===== src/rtl/regfile_write_arbiter.sv =====
// -----------------------------------------------------------------------------
// regfile_write_arbiter
//
// Shares the single register-file write port between two writeback
// requesters (req0 = ALU, req1 = load). After reset the block first walks
// through registers 1 .. 2**ADDR_W-1, writing zero to one register per
// cycle (CLEAR). It then arbitrates between the requesters (RUN).
//
// Arbitration rules in RUN:
//   - A single valid requester is granted in the same cycle.
//   - When both are valid, they alternate (round-robin). The winner of
//     the previous both-valid cycle loses this one.
//
// The accepted write appears on the register-file port one cycle later.
// A write to register 0 is accepted and dropped; no strobe is issued.
//
// Ports:
//   clk, reset              clock; synchronous active-high reset
//   reqN_valid/addr/data    requester N write request (N = 0, 1)
//   reqN_ready              requester N accepted this cycle (combinational)
//   rf_write                register-file write strobe (registered)
//   rf_w_addr, rf_d_in      register-file write address / data (held when idle)
//   busy                    clear sequence in progress or in reset
//   conflict_cnt            saturating count of RUN cycles with both valid
// -----------------------------------------------------------------------------
module regfile_write_arbiter #(
  parameter int DATA_W = 16,
  parameter int ADDR_W = 5
) (
  input  logic              clk,
  input  logic              reset,
  input  logic              req0_valid,
  input  logic [ADDR_W-1:0] req0_addr,
  input  logic [DATA_W-1:0] req0_data,
  output logic              req0_ready,
  input  logic              req1_valid,
  input  logic [ADDR_W-1:0] req1_addr,
  input  logic [DATA_W-1:0] req1_data,
  output logic              req1_ready,
  output logic              rf_write,
  output logic [ADDR_W-1:0] rf_w_addr,
  output logic [DATA_W-1:0] rf_d_in,
  output logic              busy,
  output logic [7:0]        conflict_cnt
);

  typedef enum logic {
    CLEAR = 1'b0,
    RUN   = 1'b1
  } state_t;

  localparam logic [ADDR_W-1:0] LAST_ADDR = '1;

  state_t            state, state_nxt;
  logic [ADDR_W-1:0] clr_ptr, clr_ptr_nxt;
  // 1: req1 won the last both-valid cycle, so req0 wins the next one.
  logic              last_grant;
  logic              grant0, grant1;
  logic              both_valid;
  logic              accept;
  logic [ADDR_W-1:0] acc_addr;
  logic [DATA_W-1:0] acc_data;

  assign both_valid = req0_valid & req1_valid;

  // Next-state and grant logic.
  always_comb begin
    // NOTE: every signal written here gets a default first, so no path leaves
    // it unassigned and no latch is inferred.
    state_nxt   = state;
    clr_ptr_nxt = clr_ptr;
    grant0      = 1'b0;
    grant1      = 1'b0;

    unique case (state)
      CLEAR: begin
        clr_ptr_nxt = clr_ptr + ADDR_W'(1);
        if (clr_ptr == LAST_ADDR) begin
          state_nxt = RUN;
        end
      end
      RUN: begin
        // Grants are suppressed while reset is high. Requests presented
        // during reset are dropped.
        if (!reset) begin
          grant0 = req0_valid & (~req1_valid |  last_grant);
          grant1 = req1_valid & (~req0_valid | ~last_grant);
        end
      end
      default: begin
        state_nxt = CLEAR;
      end
    endcase
  end

  assign accept   = grant0 | grant1;
  assign acc_addr = grant1 ? req1_addr : req0_addr;
  assign acc_data = grant1 ? req1_data : req0_data;

  assign req0_ready = grant0;
  assign req1_ready = grant1;
  assign busy       = reset | (state == CLEAR);

  // State, clear pointer, arbitration history, output write port.
  always_ff @(posedge clk) begin
    // NOTE: sequential state uses non-blocking assignments only, so every
    // register samples the values from before this edge, whatever the
    // statement order.
    if (reset) begin
      state        <= CLEAR;
      clr_ptr      <= ADDR_W'(1);
      rf_write     <= 1'b0;
      rf_w_addr    <= '0;
      rf_d_in      <= '0;
      conflict_cnt <= '0;
      last_grant   <= 1'b1;
    end else begin
      state   <= state_nxt;
      clr_ptr <= clr_ptr_nxt;

      if (state == CLEAR) begin
        rf_write  <= 1'b1;
        rf_w_addr <= clr_ptr;
        rf_d_in   <= '0;
      end else if (accept && (acc_addr != '0)) begin
        rf_write  <= 1'b1;
        rf_w_addr <= acc_addr;
        rf_d_in   <= acc_data;
      end else begin
        // Address and data keep their last values. Register 0 writes end up
        // here and are consumed silently.
        rf_write <= 1'b0;
      end

      if ((state == RUN) && both_valid) begin
        last_grant <= grant1;
        if (conflict_cnt != 8'hFF) begin
          conflict_cnt <= conflict_cnt + 8'd1;
        end
      end
    end
  end

endmodule

===== config.mk =====
export PLATFORM = ihp-sg13g2
export DESIGN_NAME = regfile_write_arbiter
export DESIGN_NICKNAME = d
export VERILOG_FILES = /design/src/rtl/regfile_write_arbiter.sv
export SDC_FILE = /design/constraint.sdc
export NUM_CORES = 1
export LEC_CHECK = 0
export ABC_AREA = 1
export BUFFER_PORTS_ARGS = -buffer_cell sg13g2_buf_2
export CAP_MARGIN = 10
export CORE_MARGIN = 18
export CORE_UTILIZATION = 51
export DETAILED_ROUTE_END_ITERATION = 8
export GPL_TIMING_DRIVEN = 0
export PLACE_DENSITY_LB_ADDON = 0.2
export SETUP_SLACK_MARGIN = 0.3
export SYNTH_ARGS = -nofsm -noshare
export SYNTH_HDL_FRONTEND = slang
export SYNTH_SLANG_ARGS = --single-unit

===== constraint.sdc =====
create_clock -name clk -period 1.8 [get_ports clk]
set_input_delay 0.09 -clock clk [delete_from_list [all_inputs] [get_ports clk]]
set_output_delay 0.09 -clock clk [all_outputs]
set_load 0.02 [all_outputs]

==> impl_metrics.env, run 1 <==
export IMPL_clockBufferDepth=2
export IMPL_use_metal4_pct=0
export IMPL_grt_max_degree=9
export IMPL_yosys_warnings=1
export IMPL_power_total_mw=1.61
export IMPL_drc_errors=0
export IMPL_grt_overflow=0
export IMPL_clockRootBuffer="buf_4"
export IMPL_dp_final_hpwl_um=6610
export IMPL_critPathRequiredTime_ns=1.90
export IMPL_layout_area_seq_sq_um=1810
export IMPL_antenna_left=0
export IMPL_cp_start_kind="register"
export IMPL_drive_above_1_share_pct=33.3
export IMPL_fmax_ghz=0.605
export IMPL_vias=2055
export IMPL_fin_setup_tns_ns=0
export IMPL_yosys_cell_count_top_type="a21oi_1"
export IMPL_ir_worst_vdd_mv=4.45
export IMPL_initial_core_util_pct=52.2
export IMPL_cts_tree="done"
export IMPL_num_antenna_cells=0
export IMPL_max_slew_margin_pct=91.7
export IMPL_ios=79
export IMPL_io_buffer_count=77
export IMPL_crit_chain="inv_4 > buf_8 > nor2_2 > buf_8 > nand3_1 > buf_4 > nand2b_1 > nand2_2 > nor2b_2 > nand2_2 > buf_1 > buf_1 > buf_1 > buf_1 > buf_1 > buf_1 > buf_1 > a21oi_2 > nor3_2"
export IMPL_slew_violations=0
export IMPL_slowest_stage="dfrbpq_2"
export IMPL_final_util_pct=77.1
export IMPL_critical_path_buf_inv_count=11
export IMPL_setup_viol_count_final=0
export IMPL_die_x_um=121
export IMPL_leakagePower_nw=138
export IMPL_dp_slack_ns=-0.555
export IMPL_avgSynthCellArea_sq_um=14.9
export IMPL_clk_latency_ns=0.22
export IMPL_drtPass1Iterations=4
export IMPL_finalWeightedCongestion=0.492
export IMPL_multi_input_area_sq_um=1650
export IMPL_ys_flop_type="dfrbpq_1"
export IMPL_post_route_min_period_ns=1.65
export IMPL_ys_seq_elements=37
export IMPL_track_usage_pct=8.89
export IMPL_final_period_utilization_pct=91.8
export IMPL_min_path_type="in -> reg"
export IMPL_wl_um=9080
export IMPL_final_area_sq_um=5390
export IMPL_synth_area_leaders="dfrbpq_1 (50%), a21oi_1 (10%), nor2_1 (7.0%), nand2_1 (5.4%), nor2b_1 (3.5%)"
export IMPL_drv_fanout=0
export IMPL_yosysTopAreaCell="dfrbpq_1"
export IMPL_grt_pass1_vias=2105
export IMPL_cts_sinks=37
export IMPL_grt_pass1_wl_um=13900
export IMPL_synthCells=244
export IMPL_die_area_sq_um=14500
export IMPL_status="completed"
export IMPL_row_count=22
export IMPL_cpMostUsedCell="buf_1"
export IMPL_whs_ns=0.133
export IMPL_critPathArrivalTime_ns=1.75
export IMPL_areaGrowthSynthToFinish_pct=47.7
export IMPL_synth_seq_area_share_pct=49.7
export IMPL_grtUsagemetal3_pct=11.9
export IMPL_maxCapViolCount=0
export IMPL_clock_skew_ns=0.00333
export IMPL_nFillCells=305
export IMPL_setup_ws_ns=0.148
export IMPL_cts_made_buffers=9
export IMPL_hold_viol_final=0
export IMPL_coreArea_sq_um=6990
export IMPL_instances_no_fill=408
export IMPL_antenna_found_initial=0
export IMPL_use_metal2_pct=25.3
export IMPL_worstPathMaxFanout=8
export IMPL_wl_per_cell_um=22.3
export IMPL_htreeDepth=3
export IMPL_dpl_cell_area_sq_um=4700
export IMPL_via_per_inst=5.04
export IMPL_cp_end_kind="register"
export IMPL_path_class="reg -> reg"
export IMPL_synth_common_cells="a21oi_1 (42), dfrbpq_1 (37), nor2_1 (35)"
export IMPL_crit_path_max_incr_delay_ns=0.20
export IMPL_dieHeight_um=121
export IMPL_crit_family="buffers and inverters"
export IMPL_drtIter0Drc=96
export IMPL_clkTransAtPathRegs_ns=0.04
export IMPL_synth_area_sq_um=3650
export IMPL_nets=453
export IMPL_nWellTaps=0
export IMPL_worst_pin_slew_ns=0.209
export IMPL_dp_cells=370
export IMPL_rsz0062_at_grt="true"
export IMPL_synth_distinct_cells=28
export IMPL_netlist_area_leader_share_pct=49.7
export IMPL_busiest_layer="Metal2"
export IMPL_power_density_nw_per_um2=299
-- metal layers --
| layer | wire [um] | part of all wire (%) | vias up |
|---|---|---|---|
| Metal1 | - | - | 1120 |
| Metal2 | 5400 | 59 | 891 |
| Metal3 | 3420 | 38 | 44 |
| Metal4 | 260 | 2.9 | 0 |
| Metal5 | 0 | 0 | - |
-- repair_timing --
item,CTS,global route
endpoints found under the hold margin,1,0
setup buffers,25,0
hold buffers,1,0
resized for setup,51,5
pin swaps,9,0
setup endpoints to repair,23,28
-- area by class of cell --
type                    instances  share of cell area (%)
flip-flops and latches         37                    33.7
multi-input cells             172                    30.5
repair buffers                116                    21.9
tie cells                      37                    4.98
plain buffers                  12                    3.84
clock buffers                   9                    2.43
inverters                      22                    2.36
clock inverters                 3                   0.303
-- kinds of logic after synthesis --
| logic type | synth area share (%) |
|---|---|
| flip-flops | 49.7 |
| XOR/XNOR | 0.796 |
| AND/OR/NAND/NOR | 24.6 |
| AO/OA/AOI/OAI | 14.0 |
| multiplexers | 2.49 |
| buffers and inverters | 8.16 |
| other | 0.199 |
-- cells in the final DEF (no fill, tap or decap), types with 8 or more instances in the layout --
| master | count |
|---|---|
| a21oi_1 | 32 |
| dfrbpq_1 | 36 |
| nor3_1 | 8 |
| o21ai_1 | 12 |
| tiehi | 37 |
| buf_1 | 32 |
| nor2_1 | 30 |
| nand2_2 | 8 |
| nand3_1 | 9 |
| buf_4 | 14 |
| inv_1 | 23 |
| nor2b_1 | 13 |
| a21oi_2 | 10 |
| buf_2 | 79 |
| nand2_1 | 20 |
-- registers in the layout (all words and copies together) (netlist names) --
signal and count:
rf_d_in 16, last_grant 1, conflict_cnt 8, rf_w_addr 5, state 1, clr_ptr 5, rf_write 1
-- worst paths after layout --
kind                                              start                  endpoint  slack, ns  cells after the start
worst max-delay path                   state$_SDFF_PP0_   rf_d_in[7]$_SDFFE_PP0P_       0.15                     19
worst max register to register         state$_SDFF_PP0_   rf_d_in[7]$_SDFFE_PP0P_       0.15                     19
worst min-delay path                      req0_data[14]  rf_d_in[14]$_SDFFE_PP0P_       0.13                      5
worst min register to register  rf_d_in[4]$_SDFFE_PP0P_   rf_d_in[4]$_SDFFE_PP0P_       0.29                      2
-- report_power, final --
group / internal [mW] / switching (mW)
Clock: 0.188 / 0.198
Combinational: 0.0544 / 0.0461
Sequential: 1.12 / 0.00515
-- worst reg2reg max path: stages, from the launching register on --
cell	delay, ns
dfrbpq_2	0.20
inv_4	0.03
buf_8	0.07
nor2_2	0.08
buf_8	0.10
nand3_1	0.09
buf_4	0.13
nand2b_1	0.06
nand2_2	0.06
nor2b_2	0.09
nand2_2	0.05
buf_1	0.07
buf_1	0.07
buf_1	0.06
buf_1	0.06
buf_1	0.06
buf_1	0.07
buf_1	0.07
a21oi_2	0.06
nor3_2	0.06
No activity file was read; power rests on OpenSTA's default activity.
==> inputs of run 2 (changes only) <==
Settings changed: CORE_UTILIZATION 51 to 35, PLACE_DENSITY_LB_ADDON 0.2 to not set.
==> run 2 against run 1 <==
Compared with the run above: critical path type unchanged; routed wire length up 23%; final area up 16%; worst hold slack worse by 0.0015 ns; register-to-register slack worse by 0.27 ns; first-iteration DRC count up 58%; clock skew up 0.0034 ns; sequential power about the same; clock power about the same; critical path depth up 4; sequential cell count unchanged; the flow now finishes with violations (negative setup slack).
==> impl_metrics.env, run 2 (same netlist as run 1, synthesis figures left out) <==
export IMPL_nFillCells=500
export IMPL_setup_ws_ns=-0.125
export IMPL_largest_reg_flops=16
export IMPL_power_total_mw=1.62
export IMPL_drv_fanout=0
export IMPL_dpl_cell_area_sq_um=4700
export IMPL_cp_end_kind="register"
export IMPL_maxCapViolCount=0
export IMPL_clockBufferDepth=2
export IMPL_cts_tree="done"
export IMPL_critPathArrivalTime_ns=2.03
export IMPL_nWellTaps=0
export IMPL_drive_above_1_share_pct=40.1
export IMPL_switching_share_pct=15.6
export IMPL_die_area_sq_um=19100
export IMPL_nets=491
export IMPL_route_metal3_wl_um=4280
export IMPL_regToRegSetupSlack_ns=-0.12
export IMPL_violations="negative setup slack"
export IMPL_clk_latency_ns=0.23
export IMPL_dp_final_hpwl_um=6850
export IMPL_drtPass1Iterations=4
export IMPL_slew_violations=0
export IMPL_p_seq_share_pct=69.5
export IMPL_cts_made_buffers=9
export IMPL_fmax_ghz=0.520
export IMPL_min_to="rf_d_in[0]$_SDFFE_PP0P_"
export IMPL_grt_pass1_wl_um=15100
export IMPL_vias=2375
export IMPL_leakagePower_nw=288
export IMPL_drc_errors=0
export IMPL_grt_max_degree=9
export IMPL_power_density_nw_per_um2=258
export IMPL_antenna_left=0
export IMPL_post_route_min_period_ns=1.92
export IMPL_final_common_cell="buf_2"
export IMPL_wl_metal2_um=6360
export IMPL_track_usage_pct=7.13
export IMPL_row_count=26
export IMPL_pwr_share_clk_pct=23.7
export IMPL_path_class="reg -> reg"
export IMPL_via_per_inst=5.33
export IMPL_max_slew_margin_pct=90.1
export IMPL_worstPathMaxFanout=2
export IMPL_wl_per_cell_um=25.1
export IMPL_layout_common_cells="buf_2 (89), buf_1 (46), tiehi (37), dfrbpq_1 (36), a21oi_1 (24)"
export IMPL_worst_pin_slew_ns=0.249
export IMPL_initial_core_util_pct=36.5
export IMPL_reg2reg_depth=23
export IMPL_top_register="rf_d_in"
export IMPL_areaGrowthSynthToFinish_pct=71.5
export IMPL_fin_setup_tns_ns=-1.12
export IMPL_r2r_end="rf_d_in[15]$_SDFFE_PP0P_"
export IMPL_min_path_type="in -> reg"
export IMPL_io_buffer_count=77
export IMPL_dp_cells=370
export IMPL_final_area_sq_um=6260
export IMPL_grt_overflow=0
export IMPL_wl_um=11200
export IMPL_cp_start_kind="register"
export IMPL_hold_viol_final=0
export IMPL_clockRootBuffer="buf_4"
export IMPL_p_switching_mw=0.253
export IMPL_ir_worst_vdd_mv=1.98
export IMPL_comb_power_share_pct=6.8
export IMPL_num_antenna_cells=0
export IMPL_die_x_um=138
export IMPL_coreArea_sq_um=10000
export IMPL_drtIter0Drc=152
export IMPL_final_period_utilization_pct=107
export IMPL_worstHoldStart="req0_data[0]"
export IMPL_dr_wl_metal4_um=538
export IMPL_min_path_cells=5
export IMPL_p_int_mw=1.36
export IMPL_multi_input_area_sq_um=1730
export IMPL_status="complete, but fails checks"
export IMPL_finalWeightedCongestion=0.529
export IMPL_reg_top3="rf_d_in (16), conflict_cnt (8)"
export IMPL_ios=79
export IMPL_critPathRequiredTime_ns=1.90
export IMPL_rsz0062_at_grt="true"
export IMPL_dieHeight_um=138
export IMPL_htreeDepth=3
export IMPL_instances_no_fill=446
export IMPL_layout_area_seq_sq_um=1810
export IMPL_clkTransAtPathRegs_ns=0.04
export IMPL_antenna_found_initial=0
export IMPL_cts_sinks=37
export IMPL_setup_viol_count_final=20
export IMPL_grt_pass1_vias=2357
export IMPL_r2r_start="state$_SDFF_PP0_"
export IMPL_clock_skew_ns=0.00677
run 2: cell types whose count changed in the layout (fill, tap and decap cells not counted), moves of 7 or more:
cell     delta
buf_1      +14
buf_16     +10
buf_2      +10
buf_8       +9
a21oi_1     -8
a21oi_2     +8
nor2_1      -7
nor2_2      +7
run 2: cell type report:
| class | instances | area share (%) |
|---|---|---|
| Inverter | 22 | 2.03 |
| Tie cell | 37 | 4.29 |
| Clock inverter | 3 | 0.261 |
| Multi-Input combinational cell | 172 | 27.6 |
| Buffer | 12 | 5.22 |
| Sequential cell | 37 | 29.0 |
| Timing Repair Buffer | 154 | 29.5 |
| Clock buffer | 9 | 2.09 |
run 2: critical path: stages, from the launching register on:
cell and delay (ns):
dfrbpq_2 0.21, inv_4 0.03, buf_8 0.07, nor2_2 0.08
buf_2 0.10, buf_2 0.07, buf_2 0.07, buf_2 0.07
buf_2 0.07, buf_2 0.06, buf_2 0.07, buf_1 0.06
buf_1 0.06, buf_1 0.06, buf_1 0.07, buf_1 0.07
buf_1 0.07, buf_1 0.06, buf_1 0.06, buf_1 0.08
buf_1 0.08, buf_2 0.08, o21ai_1 0.06, a21oi_1 0.08
run 2: how the worst max path moves through the flow:
stage / from / end / slack, ns
floorplan: state$_SDFF_PP0_ / rf_d_in[0]$_SDFFE_PP0P_ / 0.40
global placement: state$_SDFF_PP0_ / rf_w_addr[1]$_SDFFE_PP0P_ / 0.25
detailed placement: state$_SDFF_PP0_ / rf_w_addr[1]$_SDFFE_PP0P_ / -0.59
CTS: state$_SDFF_PP0_ / rf_d_in[15]$_SDFFE_PP0P_ / 0.14
global route: state$_SDFF_PP0_ / rf_d_in[15]$_SDFFE_PP0P_ / -0.23
finish: state$_SDFF_PP0_ / rf_d_in[15]$_SDFFE_PP0P_ / -0.12
run 2: power groups by stage:
stage	clock network, mW	registers (mW)	logic, mW
2_1_floorplan	0	1.14	0.0445
3_3_place_gp	0	1.14	0.0896
3_5_place_dp	0	1.14	0.0924
4_1_cts	0.389	1.12	0.102
5_1_grt	0.428	1.12	0.121
6_report	0.384	1.12	0.109
run 2: per-stage QoR:
step	setup WS, ns	hold slack, ns	utilization (%)
final	-0.125	0.132	62.6
after global routing	-0.230	0.126	62.6
after CTS	0.138	0.117	57.7
after detailed placement	-0.590	0.214	47.0
after global placement	0.247	0.228	46.1
after floorplan	0.404	0.217	-
run 2: repair_timing:
item	4_1_cts	5_1_grt
cloned	0	0
resized for setup	73	53
pin swaps	17	7
hold endpoints to repair	1	0
setup endpoints to repair	24	28
hold buffers	1	0
setup buffers	55	8
run 2: layer usage:
metal	track usage [%]	up-vias	share of wire [%]
Metal5	0	-	0
Metal4	0	0	4.8
Metal3	10.2	62	38
Metal2	19.5	1115	57
Metal1	-	1198	-
==> inputs of run 3 (changes only) <==
Settings changed: CELL_PAD_IN_SITES_DETAIL_PLACEMENT set to 1, CELL_PAD_IN_SITES_GLOBAL_PLACEMENT set to 1, CORE_MARGIN 18 to 20, PLACE_DENSITY_LB_ADDON set to 0.1, SLEW_MARGIN set to 0.
==> run 3 against run 2 <==
Compared with the run above: the run now ends clean; register-to-register slack better by 0.24 ns; total power down 0.42%; worst setup slack gained 0.24 ns; cell count fell by 9.4%; worst hold slack worse by 0.098 ns; die area is 5.9% higher; sequential cell count unchanged; count of clock-buffer cells in the layout is the same; combinational power is 9% lower; fmax rose by 14%.
==> impl_metrics.env, run 3 (same netlist as run 1, synthesis figures left out) <==
export IMPL_status="completed"
export IMPL_clkTransAtPathRegs_ns=0.04
export IMPL_cp_end_kind="register"
export IMPL_wl_per_cell_um=24.4
export IMPL_row_count=26
export IMPL_worstPathMaxFanout=8
export IMPL_min_path_cells=3
export IMPL_path_class="reg -> reg"
export IMPL_fin_setup_tns_ns=0
export IMPL_rsz0062_at_grt="true"
export IMPL_htreeDepth=3
export IMPL_power_density_nw_per_um2=305
export IMPL_nWellTaps=0
export IMPL_vias=1992
export IMPL_final_period_utilization_pct=93.8
export IMPL_r2r_start="state$_SDFF_PP0_"
export IMPL_num_antenna_cells=0
export IMPL_areaGrowthSynthToFinish_pct=44.6
export IMPL_maxCapViolCount=0
export IMPL_grt_pass1_vias=2155
export IMPL_power_total_mw=1.61
export IMPL_drtPass1Iterations=4
export IMPL_top_register="rf_d_in"
export IMPL_post_route_min_period_ns=1.69
export IMPL_reg_top3="rf_d_in (16), conflict_cnt (8)"
export IMPL_antenna_left=0
export IMPL_cts_made_buffers=9
export IMPL_setup_viol_count_final=0
export IMPL_min_path_type="in -> reg"
export IMPL_min_to="last_grant$_SDFFE_PP1P_"
export IMPL_via_per_inst=4.93
export IMPL_layout_common_cells="buf_2 (84), tiehi (37), dfrbpq_1 (36), a21oi_1 (35), nor2_1 (34)"
export IMPL_ios=79
export IMPL_worstHoldStart="reset"
export IMPL_grtUsagemetal3_pct=10.1
export IMPL_cts_sinks=37
export IMPL_initial_core_util_pct=36.5
export IMPL_leakagePower_nw=286
export IMPL_clk_latency_ns=0.23
export IMPL_reg2reg_depth=18
export IMPL_clockBufferDepth=2
export IMPL_worst_pin_slew_ns=0.225
export IMPL_critPathArrivalTime_ns=1.79
export IMPL_cts_tree="done"
export IMPL_clockRootBuffer="buf_4"
export IMPL_drive_above_1_share_pct=31.7
export IMPL_clock_skew_ns=0.00541
export IMPL_hold_viol_final=0
export IMPL_nets=449
export IMPL_ir_worst_vdd_mv=3.11
export IMPL_io_buffer_count=77
export IMPL_wl_um=9870
export IMPL_drv_fanout=0
export IMPL_antenna_found_initial=0
export IMPL_dieHeight_um=142
export IMPL_use_metal2_pct=18.1
export IMPL_max_slew_margin_pct=91.0
export IMPL_fmax_ghz=0.592
export IMPL_drtIter0Drc=56
export IMPL_grt_pass1_wl_um=14800
export IMPL_largest_reg_flops=16
export IMPL_grt_max_degree=9
export IMPL_slew_violations=0
export IMPL_cp_start_kind="register"
export IMPL_use_metal4_pct=0
export IMPL_ctsHoldBuffers=0
export IMPL_dp_final_hpwl_um=7720
export IMPL_finalWeightedCongestion=0.483
export IMPL_die_x_um=142
export IMPL_r2r_end="rf_d_in[7]$_SDFFE_PP0P_"
export IMPL_final_common_cell="buf_2"
export IMPL_critPathRequiredTime_ns=1.90
export IMPL_die_area_sq_um=20200
export IMPL_track_usage_pct=6.81
export IMPL_coreArea_sq_um=10000
export IMPL_regToRegSetupSlack_ns=0.11
export IMPL_grt_overflow=0
export IMPL_nFillCells=730
export IMPL_drc_errors=0
export IMPL_busiest_layer="Metal2"
[run 3: worst max path at each step]
stage,start,to,slack [ns],cells after the start
finish,state$_SDFF_PP0_,rf_d_in[7]$_SDFFE_PP0P_,0.11,18
global route,state$_SDFF_PP0_,rf_d_in[7]$_SDFFE_PP0P_,-0.005,18
CTS,state$_SDFF_PP0_,rf_d_in[2]$_SDFFE_PP0P_,0.22,16
detailed placement,state$_SDFF_PP0_,rf_w_addr[0]$_SDFFE_PP0P_,-0.64,16
global placement,state$_SDFF_PP0_,rf_w_addr[1]$_SDFFE_PP0P_,0.20,13
floorplan,state$_SDFF_PP0_,rf_d_in[0]$_SDFFE_PP0P_,0.40,10
[run 3: through the flow]
stage / utilization [%] / std cells / area (sq um) / hold WS, ns / setup WS, ns
after floorplan: - / 280 / 3910 / 0.217 / 0.404
after global placement: 46.1 / 357 / 4610 / 0.230 / 0.198
after detailed placement: 47.0 / 370 / 4700 / 0.263 / -0.638
after CTS: 51.6 / 400 / 5160 / 0.0214 / 0.222
after global routing: 52.7 / 404 / 5270 / 0.0182 / -0.00533
final: 52.7 / 404 / 5270 / 0.0339 / 0.111
[run 3: metal layers]
metal | wire length, um | share of wire (%)
Metal2 | 5770 | 58
Metal3 | 4010 | 41
Metal4 | 86 | 0.87
Metal5 | 0 | 0
[run 3: cell type report]
type | instances | area (sq um) | area share, %
flip-flops and latches | 37 | 1810 | 34.4
clock inverters | 3 | 16.3 | 0.310
plain buffers | 12 | 180 | 3.41
repair buffers | 112 | 1140 | 21.6
clock buffers | 9 | 131 | 2.48
inverters | 22 | 127 | 2.41
tie cells | 37 | 269 | 5.09
multi-input cells | 172 | 1600 | 30.3
[run 3: critical path, cell delays in order (launching register included)]
cell and delay, ns:
dfrbpq_2 0.20, inv_4 0.04, buf_16 0.07, nor2_2 0.08
buf_8 0.10, nand3_1 0.10, buf_8 0.12, o21ai_1 0.13
nor2_1 0.07, nand2_2 0.04, buf_1 0.06, buf_1 0.06
buf_1 0.06, buf_2 0.07, buf_1 0.06, buf_1 0.07
buf_2 0.09, a21oi_2 0.06, nor3_2 0.09
[run 3: power by group]
part / internal [mW] / total (mW) / switching (mW)
clock: 0.188 / 0.387 / 0.199
sequential: 1.12 / 1.12 / 0.00496
combinational: 0.0534 / 0.0994 / 0.0459
[run 3: timing repair]
action                                  4_1_cts  5_1_grt
pin swaps                                     6        7
gates resized for setup                      31       13
setup buffers                                18        4
endpoints found under the hold margin         0        0
endpoints found under the setup margin       25       27
